<file path="src/rtl/edge_event_arbiter_pkg.sv">
// edge_event_arbiter_pkg: FSM state encoding and round-robin pick helper shared by the arbiter
package edge_event_arbiter_pkg;

    typedef enum logic {
        ST_IDLE  = 1'b0,
        ST_OFFER = 1'b1
    } state_t;

    // First set pend bit at or after rr+1 (mod n); returns rr when nothing is pending
    function automatic int rr_pick(input logic [15:0] pend, input int rr, input int n);
        int r;
        int idx;
        logic found;
        r = rr;
        found = 1'b0;
        for (int k = 1; k <= 16; k++) begin
            if (k <= n && !found) begin
                idx = (rr + k) % n;
                if (pend[idx]) begin
                    r = idx;
                    found = 1'b1;
                end
            end
        end
        return r;
    endfunction

endpackage

</file>
<file path="src/rtl/edge_event_arbiter_if.sv">
// edge_event_arbiter_if: valid/ready event port carrying channel id and edge polarity
interface edge_event_arbiter_if #(
    parameter int IDW = 2
);
    logic           ev_valid;
    logic           ev_ready;
    logic [IDW-1:0] ev_id;
    logic           ev_rise;

    modport master (output ev_valid, output ev_id, output ev_rise, input ev_ready);
    modport slave  (input ev_valid, input ev_id, input ev_rise, output ev_ready);
endinterface

</file>
<file path="src/rtl/edge_event_arbiter_chan.sv">
// edge_event_arbiter_chan: per-channel edge detector with one-deep pending slot and sticky overrun
// Optional EDGE_ARB_SYNC_EN adds a 2-flop synchroniser ahead of the edge detector.
module edge_event_arbiter_chan (
    input  logic clk,
    input  logic rst,
    input  logic i_level,
    input  logic i_take,
    input  logic i_clr_overrun,
    output logic o_pend,
    output logic o_pol,
    output logic o_overrun
);
    logic w_lvl;
    logic w_edge;
    logic r_lvl_q;
    logic r_pend;
    logic r_pol;
    logic r_overrun;

`ifdef EDGE_ARB_SYNC_EN
    logic [1:0] r_sync;

    // Two-stage synchroniser for an asynchronous level
    always_ff @(posedge clk) begin
        if (rst) r_sync <= '0;
        else     r_sync <= {r_sync[0], i_level};
    end

    assign w_lvl = r_sync[1];
`else
    assign w_lvl = i_level;
`endif

    // Previous level, compared against the current one to find either edge
    always_ff @(posedge clk) begin
        if (rst) r_lvl_q <= 1'b0;
        else     r_lvl_q <= w_lvl;
    end

    assign w_edge = w_lvl ^ r_lvl_q;

    // A free (or just-vacated) slot captures the edge; a taken slot with no new edge empties
    always_ff @(posedge clk) begin
        if (rst) begin
            r_pend <= 1'b0;
            r_pol  <= 1'b0;
        end else if (w_edge && (!r_pend || i_take)) begin
            r_pend <= 1'b1;
            r_pol  <= w_lvl;
        end else if (i_take) begin
            r_pend <= 1'b0;
        end
    end

    // Edge hitting an occupied slot is dropped and flagged; flagging beats clearing
    always_ff @(posedge clk) begin
        if (rst)                               r_overrun <= 1'b0;
        else if (w_edge && r_pend && !i_take)  r_overrun <= 1'b1;
        else if (i_clr_overrun)                r_overrun <= 1'b0;
    end

    assign o_pend    = r_pend;
    assign o_pol     = r_pol;
    assign o_overrun = r_overrun;
endmodule

</file>
<file path="src/rtl/edge_event_arbiter.sv">
// edge_event_arbiter: serialises per-channel level edges onto one valid/ready port in round-robin order
// Build option EDGE_ARB_SYNC_EN inserts a 2-flop synchroniser per channel (+2 cycles latency).
module edge_event_arbiter
    import edge_event_arbiter_pkg::*;
#(
    parameter int N   = 4,
    parameter int IDW = $clog2(N)
) (
    input  logic                 clk,
    input  logic                 rst,
    input  logic [N-1:0]         i_level,
    input  logic [N-1:0]         i_clr_overrun,
    output logic [N-1:0]         o_pend,
    output logic [N-1:0]         o_overrun,
    edge_event_arbiter_if.master ev
);
    state_t         r_state;
    state_t         w_next;
    logic           w_load;
    logic           w_any;
    logic [IDW-1:0] w_win;
    logic [N-1:0]   w_take;
    logic [N-1:0]   w_pend;
    logic [N-1:0]   w_pol;
    logic [IDW-1:0] r_rr;
    logic [IDW-1:0] r_id;
    logic           r_rise;

    for (genvar g = 0; g < N; g++) begin : g_chan
        edge_event_arbiter_chan u_chan (
            .clk          (clk),
            .rst          (rst),
            .i_level      (i_level[g]),
            .i_take       (w_take[g]),
            .i_clr_overrun(i_clr_overrun[g]),
            .o_pend       (w_pend[g]),
            .o_pol        (w_pol[g]),
            .o_overrun    (o_overrun[g])
        );
    end

    assign w_any  = |w_pend;
    assign w_win  = IDW'(rr_pick(16'(w_pend), int'(r_rr), N));
    assign w_take = w_load ? ({{(N-1){1'b0}}, 1'b1} << w_win) : '0;

    // FSM state register
    always_ff @(posedge clk) begin
        if (rst) r_state <= ST_IDLE;
        else     r_state <= w_next;
    end

    // Next state and load strobe: load from IDLE on any pending, or on accept while more are pending
    always_comb begin
        w_next = r_state;
        w_load = 1'b0;
        if (r_state == ST_IDLE) begin
            w_load = w_any;
            w_next = w_any ? ST_OFFER : ST_IDLE;
        end else begin
            w_load = ev.ev_ready && w_any;
            w_next = (ev.ev_ready && !w_any) ? ST_IDLE : ST_OFFER;
        end
    end

    // Output event register and round-robin pointer advance on every grant
    always_ff @(posedge clk) begin
        if (rst) begin
            r_id   <= '0;
            r_rise <= 1'b0;
            r_rr   <= '0;
        end else if (w_load) begin
            r_id   <= w_win;
            r_rise <= w_pol[w_win];
            r_rr   <= w_win;
        end
    end

    assign ev.ev_valid = (r_state == ST_OFFER);
    assign ev.ev_id    = r_id;
    assign ev.ev_rise  = r_rise;
    assign o_pend      = w_pend;
endmodule
</file>
<file path="src/flat_wrapper.sv">
// flat-port wrapper written by rule: the top's interface ports become plain ports
module edge_event_arbiter_flat import edge_event_arbiter_pkg::*;
#(
    parameter int N   = 4,
    parameter int IDW = $clog2(N)
)
  (clk, rst, i_level, i_clr_overrun, o_pend, o_overrun, ev_ev_valid, ev_ev_id, ev_ev_rise, ev_ev_ready);
  edge_event_arbiter_if #(.IDW(IDW)) ev_i ();
  input  logic clk;
  input  logic rst;
  input  logic [N-1:0] i_level;
  input  logic [N-1:0] i_clr_overrun;
  output logic [N-1:0] o_pend;
  output logic [N-1:0] o_overrun;
  output wire logic [$bits(ev_i.ev_valid)-1:0] ev_ev_valid;
  output wire logic [$bits(ev_i.ev_id)-1:0] ev_ev_id;
  output wire logic [$bits(ev_i.ev_rise)-1:0] ev_ev_rise;
  input wire logic [$bits(ev_i.ev_ready)-1:0] ev_ev_ready;
  assign ev_ev_valid = ev_i.ev_valid;
  assign ev_ev_id = ev_i.ev_id;
  assign ev_ev_rise = ev_i.ev_rise;
  assign ev_i.ev_ready = ev_ev_ready;
  edge_event_arbiter #(.N(N), .IDW(IDW)) u_core (.clk(clk), .rst(rst), .i_level(i_level), .i_clr_overrun(i_clr_overrun), .o_pend(o_pend), .o_overrun(o_overrun), .ev(ev_i));
endmodule
</file>
<file path="config.mk">
export PLATFORM = ihp-sg13g2
export DESIGN_NAME = edge_event_arbiter_flat
export DESIGN_NICKNAME = d
export VERILOG_FILES = /design/src/rtl/edge_event_arbiter_pkg.sv /design/src/rtl/edge_event_arbiter_if.sv /design/src/rtl/edge_event_arbiter_chan.sv /design/src/rtl/edge_event_arbiter.sv /design/src/flat_wrapper.sv
export SDC_FILE = /design/constraint.sdc
export NUM_CORES = 1
export LEC_CHECK = 0
export ABC_AREA = 1
export BUFFER_PORTS_ARGS = -buffer_cell sg13g2_buf_2
export CORE_ASPECT_RATIO = 0.9
export CORE_MARGIN = 30
export CORE_UTILIZATION = 51
export DETAILED_ROUTE_END_ITERATION = 6
export GPL_TIMING_DRIVEN = 0
export PLACE_DENSITY = 0.74
export SLEW_MARGIN = 10
export SYNTH_ARGS = -nofsm -noshare
export SYNTH_HDL_FRONTEND = slang
export SYNTH_HIERARCHICAL = 1
export SYNTH_SLANG_ARGS = --single-unit
</file>
<file path="constraint.sdc">
create_clock -name clk -period 1.5 [get_ports clk]
set_clock_uncertainty 0.1 [all_clocks]
set_input_delay 0.075 -clock clk [delete_from_list [all_inputs] [get_ports clk]]
set_output_delay 0.075 -clock clk [all_outputs]
set_load 0.005 [all_outputs]
</file>
## Yosys cells after proc, flatten, opt, wreduce, memory -nomap -nowiden

Index checks and enable logic that the tools add are counted.

- Register bits after elaboration: 20
- Bits of input ports: 11
- Output and inout bits: 12
- Logic and storage cells: 124

- $add $sub $neg: 4
- $lt $le $gt $ge: 5
- Shifts and indexed selects: 1
- Mux-type cells: 47
- Bitwise gates (word level): 8
- Reduce and logical (&&, ||, !) cells: 40

Operator list:

| operator | count |
|---|---|
| $mux W1 | 34 |
| $lt A3 B6 Y1 const B | 4 |
| $reduce_bool A2 Y1 | 8 |
| $logic_and A1 B1 Y1 | 14 |
| $mux W2 | 7 |
| $bmux W1 S3 | 4 |
| $logic_not A1 Y1 | 9 |
| $reduce_or A2 Y1 | 4 |
| $add A2 B1 Y2 const B | 2 |
| $add A2 B2 Y2 const B | 2 |
| $and A1 B1 Y1 const A | 4 |
| $logic_or A1 B1 Y1 | 4 |
| $mux W4 | 1 |
| $reduce_or A4 Y1 | 1 |
| $shl A1 B2 Y4 const A | 1 |
| $xor A1 B1 Y1 | 4 |
| $lt A2 B3 Y1 const B | 1 |
| $bmux W1 S2 | 1 |

## Longest topological paths before layout

Gate-level depths: netlist of the first run.

- Word-level depth: 18
- Depth in mapped cells: 17
- Mapped depth without buffers: 17

## Modules after synthesis

The synthesis of the first run kept the hierarchy.

Modules (own cells, without submodules):

| module | instances | cells each | area each (µm²) | sequential area each (µm²) |
|---|---|---|---|---|
| edge_event_arbiter_chan | 4 | 21 | 341.1 | 196.0 |
| edge_event_arbiter | 1 | 84 | 899.9 | 196.0 |

## Worst setup path before layout of the first run

OpenSTA, ideal clock, no wires.

- Kind: flip-flop to flip-flop
- Start point: register u_core.r_rr[0]
- End point: register u_core.g_chan[3].u_chan.r_pol
- Setup time: 0.123 ns
- Data arrival time: 1.222 ns
- Data required time: 1.277 ns
- Setup slack: 0.055 ns
- Stages on the path, launching flop included: 16
- Path buffers: 1
- Clock period less this slack: 1.445 ns
- Cell sequence: dfrbpq_1 > buf_16 > xnor2_1 > nand2_2 > nand2_2 > nand2_2 > nand2_1 > nand2_2 > and2_1 > inv_1 > nand2_2 > nor2_1 > inv_2 > nand2_2 > nand3_1 > a21oi_1

- Word-level cells in the longest chain between the ends: 17
- Elaborated cells between the ends (all ways): 40
- Those cells by class: add/sub (4); shift (1); mux (25); bitwise (4); reduce/logical (6)

RTL lines:

| what | RTL line | RTL |
|---|---|---|
| start: declaration | edge_event_arbiter.sv:25 | `logic [IDW-1:0] r_rr;` |
| start signal: assignment | edge_event_arbiter.sv:74 | `r_rr <= w_win;` |
| $add A2 B1 Y2 | edge_event_arbiter_pkg.sv:18 | `idx = (rr + k) % n;` |
| $reduce_or A2 Y1 (no source line) | -- |  |
| $and A1 B1 Y1 (no source line) | -- |  |
| $bmux W1 S3 | edge_event_arbiter_pkg.sv:19 | `if (pend[idx]) begin` |
| $mux W1 (implied by the code) (2 in series) | edge_event_arbiter_pkg.sv:19 |  |
| $mux W2 (2 in series) | edge_event_arbiter_pkg.sv:19 |  |
| $mux W2 | edge_event_arbiter_pkg.sv:17 | `if (k <= n && !found) begin` |
| $mux W2 | edge_event_arbiter_pkg.sv:19 |  |
| $mux W2 | edge_event_arbiter_pkg.sv:17 |  |
| $mux W2 | edge_event_arbiter_pkg.sv:19 |  |
| $mux W2 * | edge_event_arbiter_pkg.sv:17 |  |
| $shl A1 B2 Y4 * | edge_event_arbiter.sv:44 | `assign w_take = w_load ? ({{(N-1){1'b0}}, 1'b1} << w_win) : '0;` |
| $mux W4 * | edge_event_arbiter.sv:44 |  |
| via u_core.w_take[3] | edge_event_arbiter.sv:22 | `logic [N-1:0] w_take;` |
| $logic_or A1 B1 Y1 * | edge_event_arbiter_chan.sv:47 | `end else if (w_edge && (!r_pend \|\| i_take)) begin` |
| $logic_and A1 B1 Y1 * | edge_event_arbiter_chan.sv:47 |  |
| end signal: assignment | edge_event_arbiter_chan.sv:49 | `r_pol <= w_lvl;` |
| end: declaration | edge_event_arbiter_chan.sv:17 | `logic r_pol;` |

Mark *: on every way through the listed nets, which the timed path passes. The rest lies on a longest branch. The select of a mux whose other input is x is not followed.
A chain may end at the register's enable or synchronous reset.

## Worst setup path in the final report of the first run

Same ends and word-level chain as after synthesis.

==> results by group, run 1 <==
Status
  • Status: complete, but fails checks
  • Failing checks: negative setup slack

CTS
  • Clock Latency Late Sink: 180 ps
  • Total clock sinks: 20
  • Root buf cell: buf_4
  • CTS clk-pin slew, worst paths: 40 ps
  • H-tree depth: 2
  • CTS tree: done
  • Max clock buf depth: 2
  • Clock buffer count from CTS: 5

Final layout
  • Share of layout cells above drive strength 1: 35.02%
  • Layout Nets: 250
  • Area Overhead vs Synth: 34.13%
  • Final Util: 72.16%
  • Antenna Cells: 0
  • Non-Filler Instances: 237

Critical path
  • Worst Path Required: 1450 ps
  • Beginning of the critical path: u_core/r_rr[0]
  • R2R depth: 14
  • CP endpoint kind: flip-flop
  • Critical setup path kind: flip-flop to flip-flop
  • Crit path DAT: 1520 ps
  • Worst Setup Start Kind: flip-flop
  • Worst-path maximum fanout: 7
  • Worst r2r src: u_core/r_rr[0]
  • Flop-to-flop setup slack: -70 ps
  • Reg2Reg Capture Point: u_core/g_chan[3].u_chan/o_pol

GRT
  • First-pass GRT wire length: 6991 um
  • GRT Overall Usage: under 10%
  • Largest net degree at the start of global routing: 9
  • Initial antenna violation count: 0
  • Total grt overflow: 0
  • Vias in the first global route: ~1,200

Route
  • Routed WL per cell: 19.42 um
  • Iter 0 DRT Violations: 81
  • Via density: 5.169
  • Pre-antenna DRT Iters: 4
  • DRT Wirelength: between 4000 and 5000 um
  • Vias: 1,225
  • DRC errors left: 0
  • ANT nets after route: 0

Logic synthesis
  • Synth Cell Area: approximately 2300 um2
  • Post-synth top area share: 43.27%
  • Top FF cell, synth: dfrbpq_1
  • Synth cell types: 21
  • Most frequent cell after synthesis: nand2_1
  • Syn Inst Count: 168
  • Cell taking the most area after synthesis: dfrbpq_1
  • Most frequent cells after synthesis: nand2_1 (35), nor2_1 (23), dfrbpq_1 (20), inv_1 (20), nand2_2 (13)
  • Largest cells by area after synthesis: dfrbpq_1 (43%), nand2_1 (11%), nor2_1 (7.4%), nand2_2 (6.3%), inv_1 (4.8%)
  • Sequential share of the synthesized area: 43.27%
  • FF+latch count, synth: 20
  • Ys Warns: 8
  • Syn Area/Cell: 13.48 um2

STA
  • Max-fanout violation count: 0
  • Final hold violation count: 0
  • Worst slew pin tran: 243.6 ps
  • Fin crit period: about 1600 ps
  • F_max: 0.6369 GHz
  • Post-route setup slack: -70.14 ps
  • # setup viols final: 13
  • Pins Over Slew Limit: 0
  • Slew margin rel.: between 90% and 100%
  • Setup TNS: -436.8 ps
  • Tcrit/Tclk final: 104.7%
  • RSZ-0062 raised after global routing: true

Placement
  • GPL Wtd Cong: approximately 0.48
  • Post-Place Cells: 209
  • Port Buffers: 22
  • Placed wire-length estimate: 3294 um

Pwr
  • Net Switching: 0.0007632 W
  • Leakage power: 93.90 nW
  • Internal power: 0.001462 W
  • Seq pwr share: 40.4%
  • PwrDens: 732.5 nW/um2
  • Max VDD drop: about 6.0 mV
  • Combinational share of power: 48.9%
  • Net Sw Frac: 34.30%
  • Clock share of power: 10.7%

Floorplan
  • # rows: 16
  • Die W: 130.2 um
  • Die height: about 120 um
  • Core area: between 4000 and 5000 um2
  • IO Count: 23
  • Tapcell count: 0
  • Die Area: about 16,000 um2
  • Initial core utilization: 53.79%

Job
  • Total of max-cap violations: 0

Worst hold path
  • Hold path startpoint: ev_ev_ready
  • Worst min path class: input port to flip-flop
  • Hold endpoint: u_core/ev.ev_valid
  • Hold Path Cell Cnt: 3
## power by group through the flow
stage	Sequential [W]	Combinational, W	Clock (W)
floorplan	0.000893	0.000586	0
CTS	0.000897	0.000985	0.000244
finish	0.000900	0.00109	0.000238
global placement	0.000902	0.000732	0
global route	0.000906	0.00118	0.000264
detailed placement	0.000906	0.000767	0
## registers in the layout (all words and copies together), names as in the netlist
name / count
u_core/ev.ev_rise: 1
u_core/ev.ev_valid: 1
u_core/g_chan.u_chan/o_overrun: 4
u_core/g_chan.u_chan/o_pend: 4
u_core/r_rr: 2
u_core/g_chan.u_chan/r_lvl_q: 4
u_core/g_chan.u_chan/o_pol: 4
## worst max-delay path, cell delays in order (launching register included)
cell	delay [ps]
dfrbpq_2	210
buf_16	80
buf_16	60
xor2_1	140
nor2_2	80
nor2_2	90
nand3_1	120
and2_2	130
inv_2	40
nand2_2	70
nor2_2	70
inv_2	30
nand2_2	40
nand3_1	80
a21oi_1	100
## how the worst max path moves through the flow
stage               slack, ps                       endpoint  depth (start not counted)
finish                    -70  u_core/g_chan[3].u_chan/o_pol                         14
global route             -180  u_core/g_chan[3].u_chan/o_pol                         14
CTS                       -20  u_core/g_chan[1].u_chan/o_pol                         15
detailed placement       -340  u_core/g_chan[1].u_chan/o_pol                         16
global placement          -70  u_core/g_chan[3].u_chan/o_pol                         15
floorplan                  60  u_core/g_chan[3].u_chan/o_pol                         15
## per-stage QoR
| step | power (W) | instance area, um2 | worst slack, ps | hold WS, ps |
|---|---|---|---|---|
| after CTS | 0.002126 | 2968 | -22.20 | 12.18 |
| after global placement | 0.001634 | 2573 | -69.46 | 154.8 |
| final | 0.002225 | 3037 | -70.14 | 18.15 |
| after detailed placement | 0.001673 | 2602 | -336.4 | 157.6 |
| after floorplan | 0.001479 | 2373 | 55.18 | 24.90 |
| after global routing | 0.002353 | 3037 | -178.3 | 28.36 |
## cell families after synthesis
kind of cell    after synthesis  synth area share, %
xor+xnor                      6                3.846
compound gates               16                7.853
simple gates                 96                35.34
flops                        20                43.27
buf+inv                      25                8.093
other cells                   5                1.603
## per-layer routing
metal / vias to the layer above / part of all wire, % / GRT usage, % / wire length, um
Metal2: 536 / 60 / 10.65 / 2774
Metal5: - / 0 / 0 / 0
Metal1: 645 / - / - / -
Metal4: 0 / 4.9 / 0.08340 / 224
Metal3: 44 / 35 / 5.042 / 1603
## placed cells by master (no fill, tap or decap), types with 2 or more instances in the layout
cell type	count
inv_1	16
tiehi	20
nor2b_1	5
nor2_2	14
nor2_1	12
a21oi_2	7
xor2_1	5
buf_4	5
nand2_1	31
nand2_2	17
buf_1	15
buf_2	25
dfrbpq_2	2
dfrbpq_1	18
inv_2	8
buf_16	2
a21oi_1	8
nand2b_1	5
nand3_1	8
dlygate4sd3_1	8
## layout make-up
class / count / area (um2)
tie cells: 20 / 145.2
clock buffers: 5 / 72.58
repair buffers: 49 / 511.7
flip-flops and latches: 20 / 983.4
inverters: 24 / 145.2
multi-input cells: 118 / 1134
fillers: 210 / 1172
plain buffers: 1 / 45.36
## repair_timing
item,in CTS,in global routing
endpoints found under the setup margin,14,13
resized for setup,16,13
setup buffers,11,4
hold buffers,8,0
hold endpoints to repair,10,0
pin swaps,16,11
(Power assumes the default switching activity.)
==> run 2, diff against run 1 <==
Settings changed: CORE_UTILIZATION 51 to 29, PLACE_DENSITY 0.74 to 0.45.
==> run 2 against run 1 <==
Net effect: the flow still finishes with violations (negative setup slack); combinational power about the same; sequential share of layout area down 0.31 points; worst setup slack better by 44 ps; cell count unchanged; utilization down 32 points.
==> results by group, run 2 (same netlist as run 1, synthesis figures left out) <==
GRT
  • Vias in the first global route: 1,234
  • First-pass GRT wire length: 7128 um
  • Total grt overflow: 0
  • Largest net degree at the start of global routing: 9
  • GRT Overall Usage: 2.935%
  • Initial antenna violation count: 0

Final layout
  • Layout Nets: 250
  • Final Util: 39.73%
  • Final instance area: 3061 um2
  • Area Overhead vs Synth: 35.18%
  • Most frequent cells in the layout: nand2_1 (29), buf_2 (24), tiehi (20)
  • Antenna Cells: 0
  • Commonest non-fill, non-tap cell in the layout: nand2_1
  • Share of layout cells above drive strength 1: 35.44%

Critical path
  • Crit. path cell count: 15
  • Worst Path Required: ~1500 ps
  • CP dominant cell by count: nand2_2
  • Worst r2r src: u_core/r_rr[0]
  • Crit path DAT: approximately 1500 ps
  • CP max stage cell: dfrbpq_2
  • Max incr delay on CP: about 210 ps
  • Critical setup path kind: flip-flop to flip-flop
  • Beginning of the critical path: u_core/r_rr[0]
  • Worst Setup Start Kind: flip-flop
  • CP endpoint kind: flip-flop
  • Worst path buffer plus inverter count: 4
  • CP delay by family, top: simple AND/OR/NAND/NOR gates
  • Worst-path maximum fanout: 7
  • Crit-path cells: buf_16, buf_16, xor2_1, nand2_1, nand2_2, nand2_2, nand3_1, and2_2, buf_1, nand2_2, nor2_2, inv_2, nand2_2, nand3_1, a21oi_1
  • R2R depth: 15

STA
  • Worst slew pin tran: 240.6 ps
  • Slew margin rel.: 90.40%
  • Post-route setup slack: -26.60 ps
  • Tcrit/Tclk final: 101.8%
  • Pins Over Slew Limit: 0
  • Worst hold margin: 17.64 ps
  • # setup viols final: 5
  • F_max: between 0.6 and 0.7 GHz
  • Max-fanout violation count: 0
  • Final hold violation count: 0
  • RSZ-0062 raised after global routing: true
  • Fin crit period: 1527 ps

Route
  • DRT Wirelength: 4413 um
  • Vias: around 1,100
  • WL Metal2: 2582 um
  • Routed WL per cell: 18.62 um
  • Iter 0 DRT Violations: 56
  • DRC errors left: 0
  • ANT nets after route: 0
  • Metal4 routed WL: between 15 and 20 um
  • Via density: 4.574
  • Pre-antenna DRT Iters: 4
  • Routed wl Metal3: 1813 um

Floorplan
  • Tapcell count: 0
  • Die Area: 22,030 um2
  • Initial core utilization: 29.39%
  • # rows: 22
  • Die W: 153.1 um
  • Core area: 7704 um2
  • Die height: 143.8 um
  • IO Count: 23

Placement
  • GPL Wtd Cong: 0.4877
  • Placed wire-length estimate: 3308 um
  • Placed cell area: between 2000 and 3000 um2
  • Port Buffers: 22

CTS
  • CTS tree: done
  • Clock Latency Late Sink: 190 ps
  • CTS clk-pin slew, worst paths: 40 ps
  • Max clock buf depth: 2
  • Root buf cell: buf_4
  • H-tree depth: 2
  • Total clock sinks: 20
  • Clock buffer count from CTS: 5

Worst hold path
  • Hold Path Cell Cnt: 3
  • Worst min path class: input port to flip-flop
  • Hold path startpoint: ev_ev_ready

Pwr
  • Max VDD drop: 4.782 mV
  • PnR Total Power: 0.002253 W
  • PwrDens: between 700 and 800 nW/um2
  • Leakage power: 301.5 nW

Status
  • Status: complete, but fails checks
  • Failing checks: negative setup slack

Job
  • Total of max-cap violations: 0
[run 2: cell count changes in the layout (fill, tap and decap cells not counted)]
cell | before | now
dfrbpq_1 | 18 | 19
a21oi_1 | 8 | 7
nor2_2 | 14 | 12
inv_4 | 0 | 1
a21oi_2 | 7 | 8
buf_2 | 25 | 24
nor2_1 | 12 | 14
nand2_2 | 17 | 19
dfrbpq_2 | 2 | 1
nand2_1 | 31 | 29
inv_1 | 16 | 15
buf_8 | 0 | 1
[run 2: report_power, final]
| part | switching [W] | internal (W) | total [W] |
|---|---|---|---|
| logic | 0.000576 | 0.000542 | 0.00112 |
| registers | 0.0000570 | 0.000838 | 0.000895 |
| clock network | 0.000117 | 0.000122 | 0.000240 |
[run 2: area by class of cell]
class / count / area (um2)
timing repair buffer: 49 / 526.2
multi-input combinational: 118 / 1139
buffer: 1 / 45.36
sequential: 20 / 981.6
clock buffer: 5 / 72.58
tie: 20 / 145.2
inverter: 24 / 150.6
fill: 516 / 4643
[run 2: final timing paths]
path | to | slack, ps
max reg2reg | u_core/g_chan[0].u_chan/o_pol | -30
min reg2reg | u_core/g_chan[3].u_chan/o_pol | 200
max | u_core/g_chan[0].u_chan/o_pol | -30
min | u_core/ev.ev_valid | 20
[run 2: per-layer routing]
layer / GRT usage [%] / vias to the layer above / part of all wire, %
Metal4: 0 / 0 / 0.39
Metal1: - / 647 / -
Metal3: 4.466 / 6 / 41
Metal5: 0 / - / 0
Metal2: 7.722 / 431 / 59
[run 2: through the flow]
stage / setup TNS (ps) / instances / setup slack (ps)
4_1_cts: -23.31 / 237 / -13.06
2_1_floorplan: 0 / 183 / 55.18
3_5_place_dp: -3276 / 209 / -310.1
6_report: -95.20 / 237 / -26.60
3_3_place_gp: -752.0 / 205 / -105.2
5_1_grt: -1347 / 237 / -146.3
[run 2: timing repair]
item / in CTS / in global routing
setup buffers: 15 / 3
endpoints found under the setup margin: 14 / 13
hold endpoints to repair: 12 / 0
pin swaps: 16 / 12
gates resized for setup: 20 / 13
hold buffers: 8 / 0
[run 2: worst register-to-register path: cells and delay by family, from the launching register on]
kind            cells  stage delay [ps]
simple gates        9              600
buf+inv             4              250
flops               1              210
xor+xnor            1              130
compound gates      1               80
==> run 3, diff against run 2 <==
Settings changed: HOLD_SLACK_MARGIN set to 0.05, PLACE_DENSITY 0.45 to 0.46, SYNTH_HIERARCHICAL 1 to not set.
==> run 3 against run 2 <==
Net effect: the flow now finishes without violations; utilization rose by 1.4 points; register-to-register slack improved by 50 ps; die area decreased by 3.8%; global-route usage is essentially flat; cell count decreased by 6.3%; critical path depth down 1; clock-buffer cell count unchanged; hold slack better by 120 ps; flip-flop and latch count unchanged; critical path type unchanged; largest cell class unchanged.
==> results by group, run 3 <==
Status
  • Status: completed

CTS
  • Total clock sinks: 20
  • Clock buffer count from CTS: 5
  • Max clock buf depth: 2
  • H-tree depth: 2
  • Clock Latency Late Sink: between 150 and 200 ps
  • Root buf cell: buf_4
  • CTS clk-pin slew, worst paths: 40 ps
  • CTS tree: done

Final layout
  • Antenna Cells: 0
  • Multi-input gate area: 1005 um2
  • Most frequent cells in the layout: buf_1 (23), buf_2 (22), tiehi (20)
  • Commonest non-fill, non-tap cell in the layout: buf_1
  • Area Overhead vs Synth: 38.32%
  • Layout Nets: roughly 240
  • Register Area: 981.6 um2
  • Share of layout cells above drive strength 1: 27.48%
  • # fillers: between 400 and 500

Critical path
  • CP max stage cell: dfrbpq_2
  • Worst Setup Start Kind: flip-flop
  • Crit path DAT: between 1000 and 1500 ps
  • CP endpoint kind: flip-flop
  • CP dominant cell by count: nand2_2
  • Worst Path Required: between 1000 and 1500 ps
  • Worst-path maximum fanout: 8
  • Critical setup path kind: flip-flop to flip-flop
  • Max incr delay on CP: between 150 and 200 ps
  • Crit-path cells: buf_8, buf_16, xnor2_1, nand2_2, nand2_2, nand2_2, nand2_2, buf_1, xnor2_1, nor2_2, a21oi_2, buf_1, nand2_2, a21oi_2

Placement
  • Port Buffers: 21
  • GPL Wtd Cong: about 0.48
  • Placed wire-length estimate: 3340 um

Worst hold path
  • Worst min path class: input port to flip-flop

Route
  • Pre-antenna DRT Iters: 4
  • Routed WL per cell: ~20 um
  • DRT Wirelength: 4377 um
  • Vias: 1,063
  • Iter 0 DRT Violations: 46
  • DRC errors left: 0
  • Via density: about 4.8
  • ANT nets after route: 0

STA
  • Worst slew pin tran: around 200 ps
  • RSZ-0062 raised after global routing: true
  • Max-fanout violation count: 0
  • # setup viols final: 0
  • Setup TNS: 0 ps
  • F_max: 0.6758 GHz
  • Final hold violation count: 0
  • Fin crit period: roughly 1500 ps
  • Pins Over Slew Limit: 0
  • Worst hold margin: 133.9 ps
  • Tcrit/Tclk final: between 90% and 100%
  • Slew margin rel.: a little over 90%

Pwr
  • Net Switching: 0.0006687 W
  • Clock share of power: 11.8%
  • Seq pwr share: between 40% and 50%
  • Max VDD drop: 4.423 mV
  • PwrDens: ~700 nW/um2
  • Leakage power: 272.8 nW
  • Net Sw Frac: 32.44%
  • Combinational share of power: 44.6%
  • Internal power: 0.001393 W

GRT
  • First-pass GRT wire length: 6573 um
  • GRT Overall Usage: about 2.9%
  • Vias in the first global route: a little over 1,000
  • Largest net degree at the start of global routing: 9
  • Initial antenna violation count: 0
  • Total grt overflow: 0

Logic synthesis
  • FF+latch count, synth: 20
  • Syn Area/Cell: between 10 and 15 um2
  • Synth Cell Area: 2121 um2
  • Most frequent cell after synthesis: nand2_1
  • Post-synth top area share: 46.19%
  • Syn Inst Count: about 150
  • Sequential share of the synthesized area: a little under half
  • Largest cells by area after synthesis: dfrbpq_1 (46%), nand2_1 (7.5%), a21oi_1 (6.4%), nand2_2 (6.2%), xnor2_1 (4.8%)
  • Most frequent cells after synthesis: nand2_1 (22), dfrbpq_1 (20), a21oi_1 (15), inv_1 (13), nor2_1 (13)
  • Ys Warns: 1
  • Synth cell types: 21
  • Top FF cell, synth: dfrbpq_1
  • Cell taking the most area after synthesis: dfrbpq_1
  • XOR/XNOR share of the synthesized area: 5.475%
  • Compound-Gate Fraction of Synth Area: 8.640%
  • Largest family of logic cells by synthesized area: simple AND/OR/NAND/NOR gates
  • Mux contribution to synthesized area: 0%
  • Area share of and/or/nand/nor cells after synthesis: 31.14%

Floorplan
  • # rows: 21
  • Die height: 141.1 um
  • IO Count: 23
  • Tapcell count: 0
  • Die W: 150.1 um
  • Die Area: roughly 21,000 um2
  • Core area: 7125 um2
  • Initial core utilization: 29.77%

Job
  • Total of max-cap violations: 0
run 3: critical path: cells and delay by family, from the launching register on:
family	cells	cell delay [ps]
AND/OR/NAND/NOR	6	350
buffers and inverters	4	330
XOR/XNOR	2	220
flip-flops	1	190
AO/OA/AOI/OAI	2	150
run 3: power by group through the flow:
stage          logic [W]  clock network (W)  registers, W
6_report        0.000918           0.000243      0.000900
5_1_grt          0.00102           0.000268      0.000909
4_1_cts         0.000853           0.000251      0.000900
3_5_place_dp    0.000709                  0      0.000909
3_3_place_gp    0.000688                  0      0.000907
2_1_floorplan   0.000534                  0      0.000892
run 3: per-stage QoR:
| step | worst slack, ps | instances | utilization [%] | total power (W) | area [um2] |
|---|---|---|---|---|---|
| detailed placement | -238.1 | 192 | 34.68 | 0.001619 | 2471 |
| floorplan | 165.7 | 168 | - | 0.001427 | 2259 |
| global route | -112.5 | 222 | 41.18 | 0.002192 | 2934 |
| global placement | 27.53 | 189 | 34.38 | 0.001595 | 2449 |
| finish | 20.36 | 222 | 41.18 | 0.002062 | 2934 |
| CTS | -10.81 | 218 | 40.23 | 0.002003 | 2867 |
run 3: cells by family after synthesis:
group / after synthesis
AND/OR/NAND/NOR: 76
XOR/XNOR: 8
flip-flops: 20
buffers and inverters: 25
other: 1
AO/OA/AOI/OAI: 19
run 3: repair_timing:
item                                    CTS  global route
pin swaps                                10            12
setup buffers                             9             4
hold buffers                             12             0
resized for setup                         8            10
endpoints found under the hold margin    15             0
endpoints found under the setup margin   13            13
run 3: per-layer routing:
layer	vias to the layer above	track usage [%]	wire length [um]	share of wire, %
Metal5	-	0	0	0
Metal4	0	0	22	0.50
Metal3	6	4.198	1734	40
Metal2	445	7.857	2621	60
Metal1	612	-	-	-
run 3: final timing paths:
path                                                     from                                 to  slack (ps)  cells after the start
worst max-delay path                           u_core.r_rr[0]  u_core.g_chan[1].u_chan.o_overrun          20                     14
worst min-delay path                                      rst  u_core.g_chan[3].u_chan.o_overrun         130                      3
worst max register to register                 u_core.r_rr[0]  u_core.g_chan[1].u_chan.o_overrun          20                     14
worst min register to register  u_core.g_chan[3].u_chan.o_pol      u_core.g_chan[3].u_chan.o_pol         200                      2
run 3: area by class of cell:
type	count	area share, %
buffer	11	3.278
clock buffer	5	2.474
inverter	14	2.845
multi-input combinational	103	34.26
sequential	20	33.46
tie	20	4.947
timing repair buffer	49	18.74
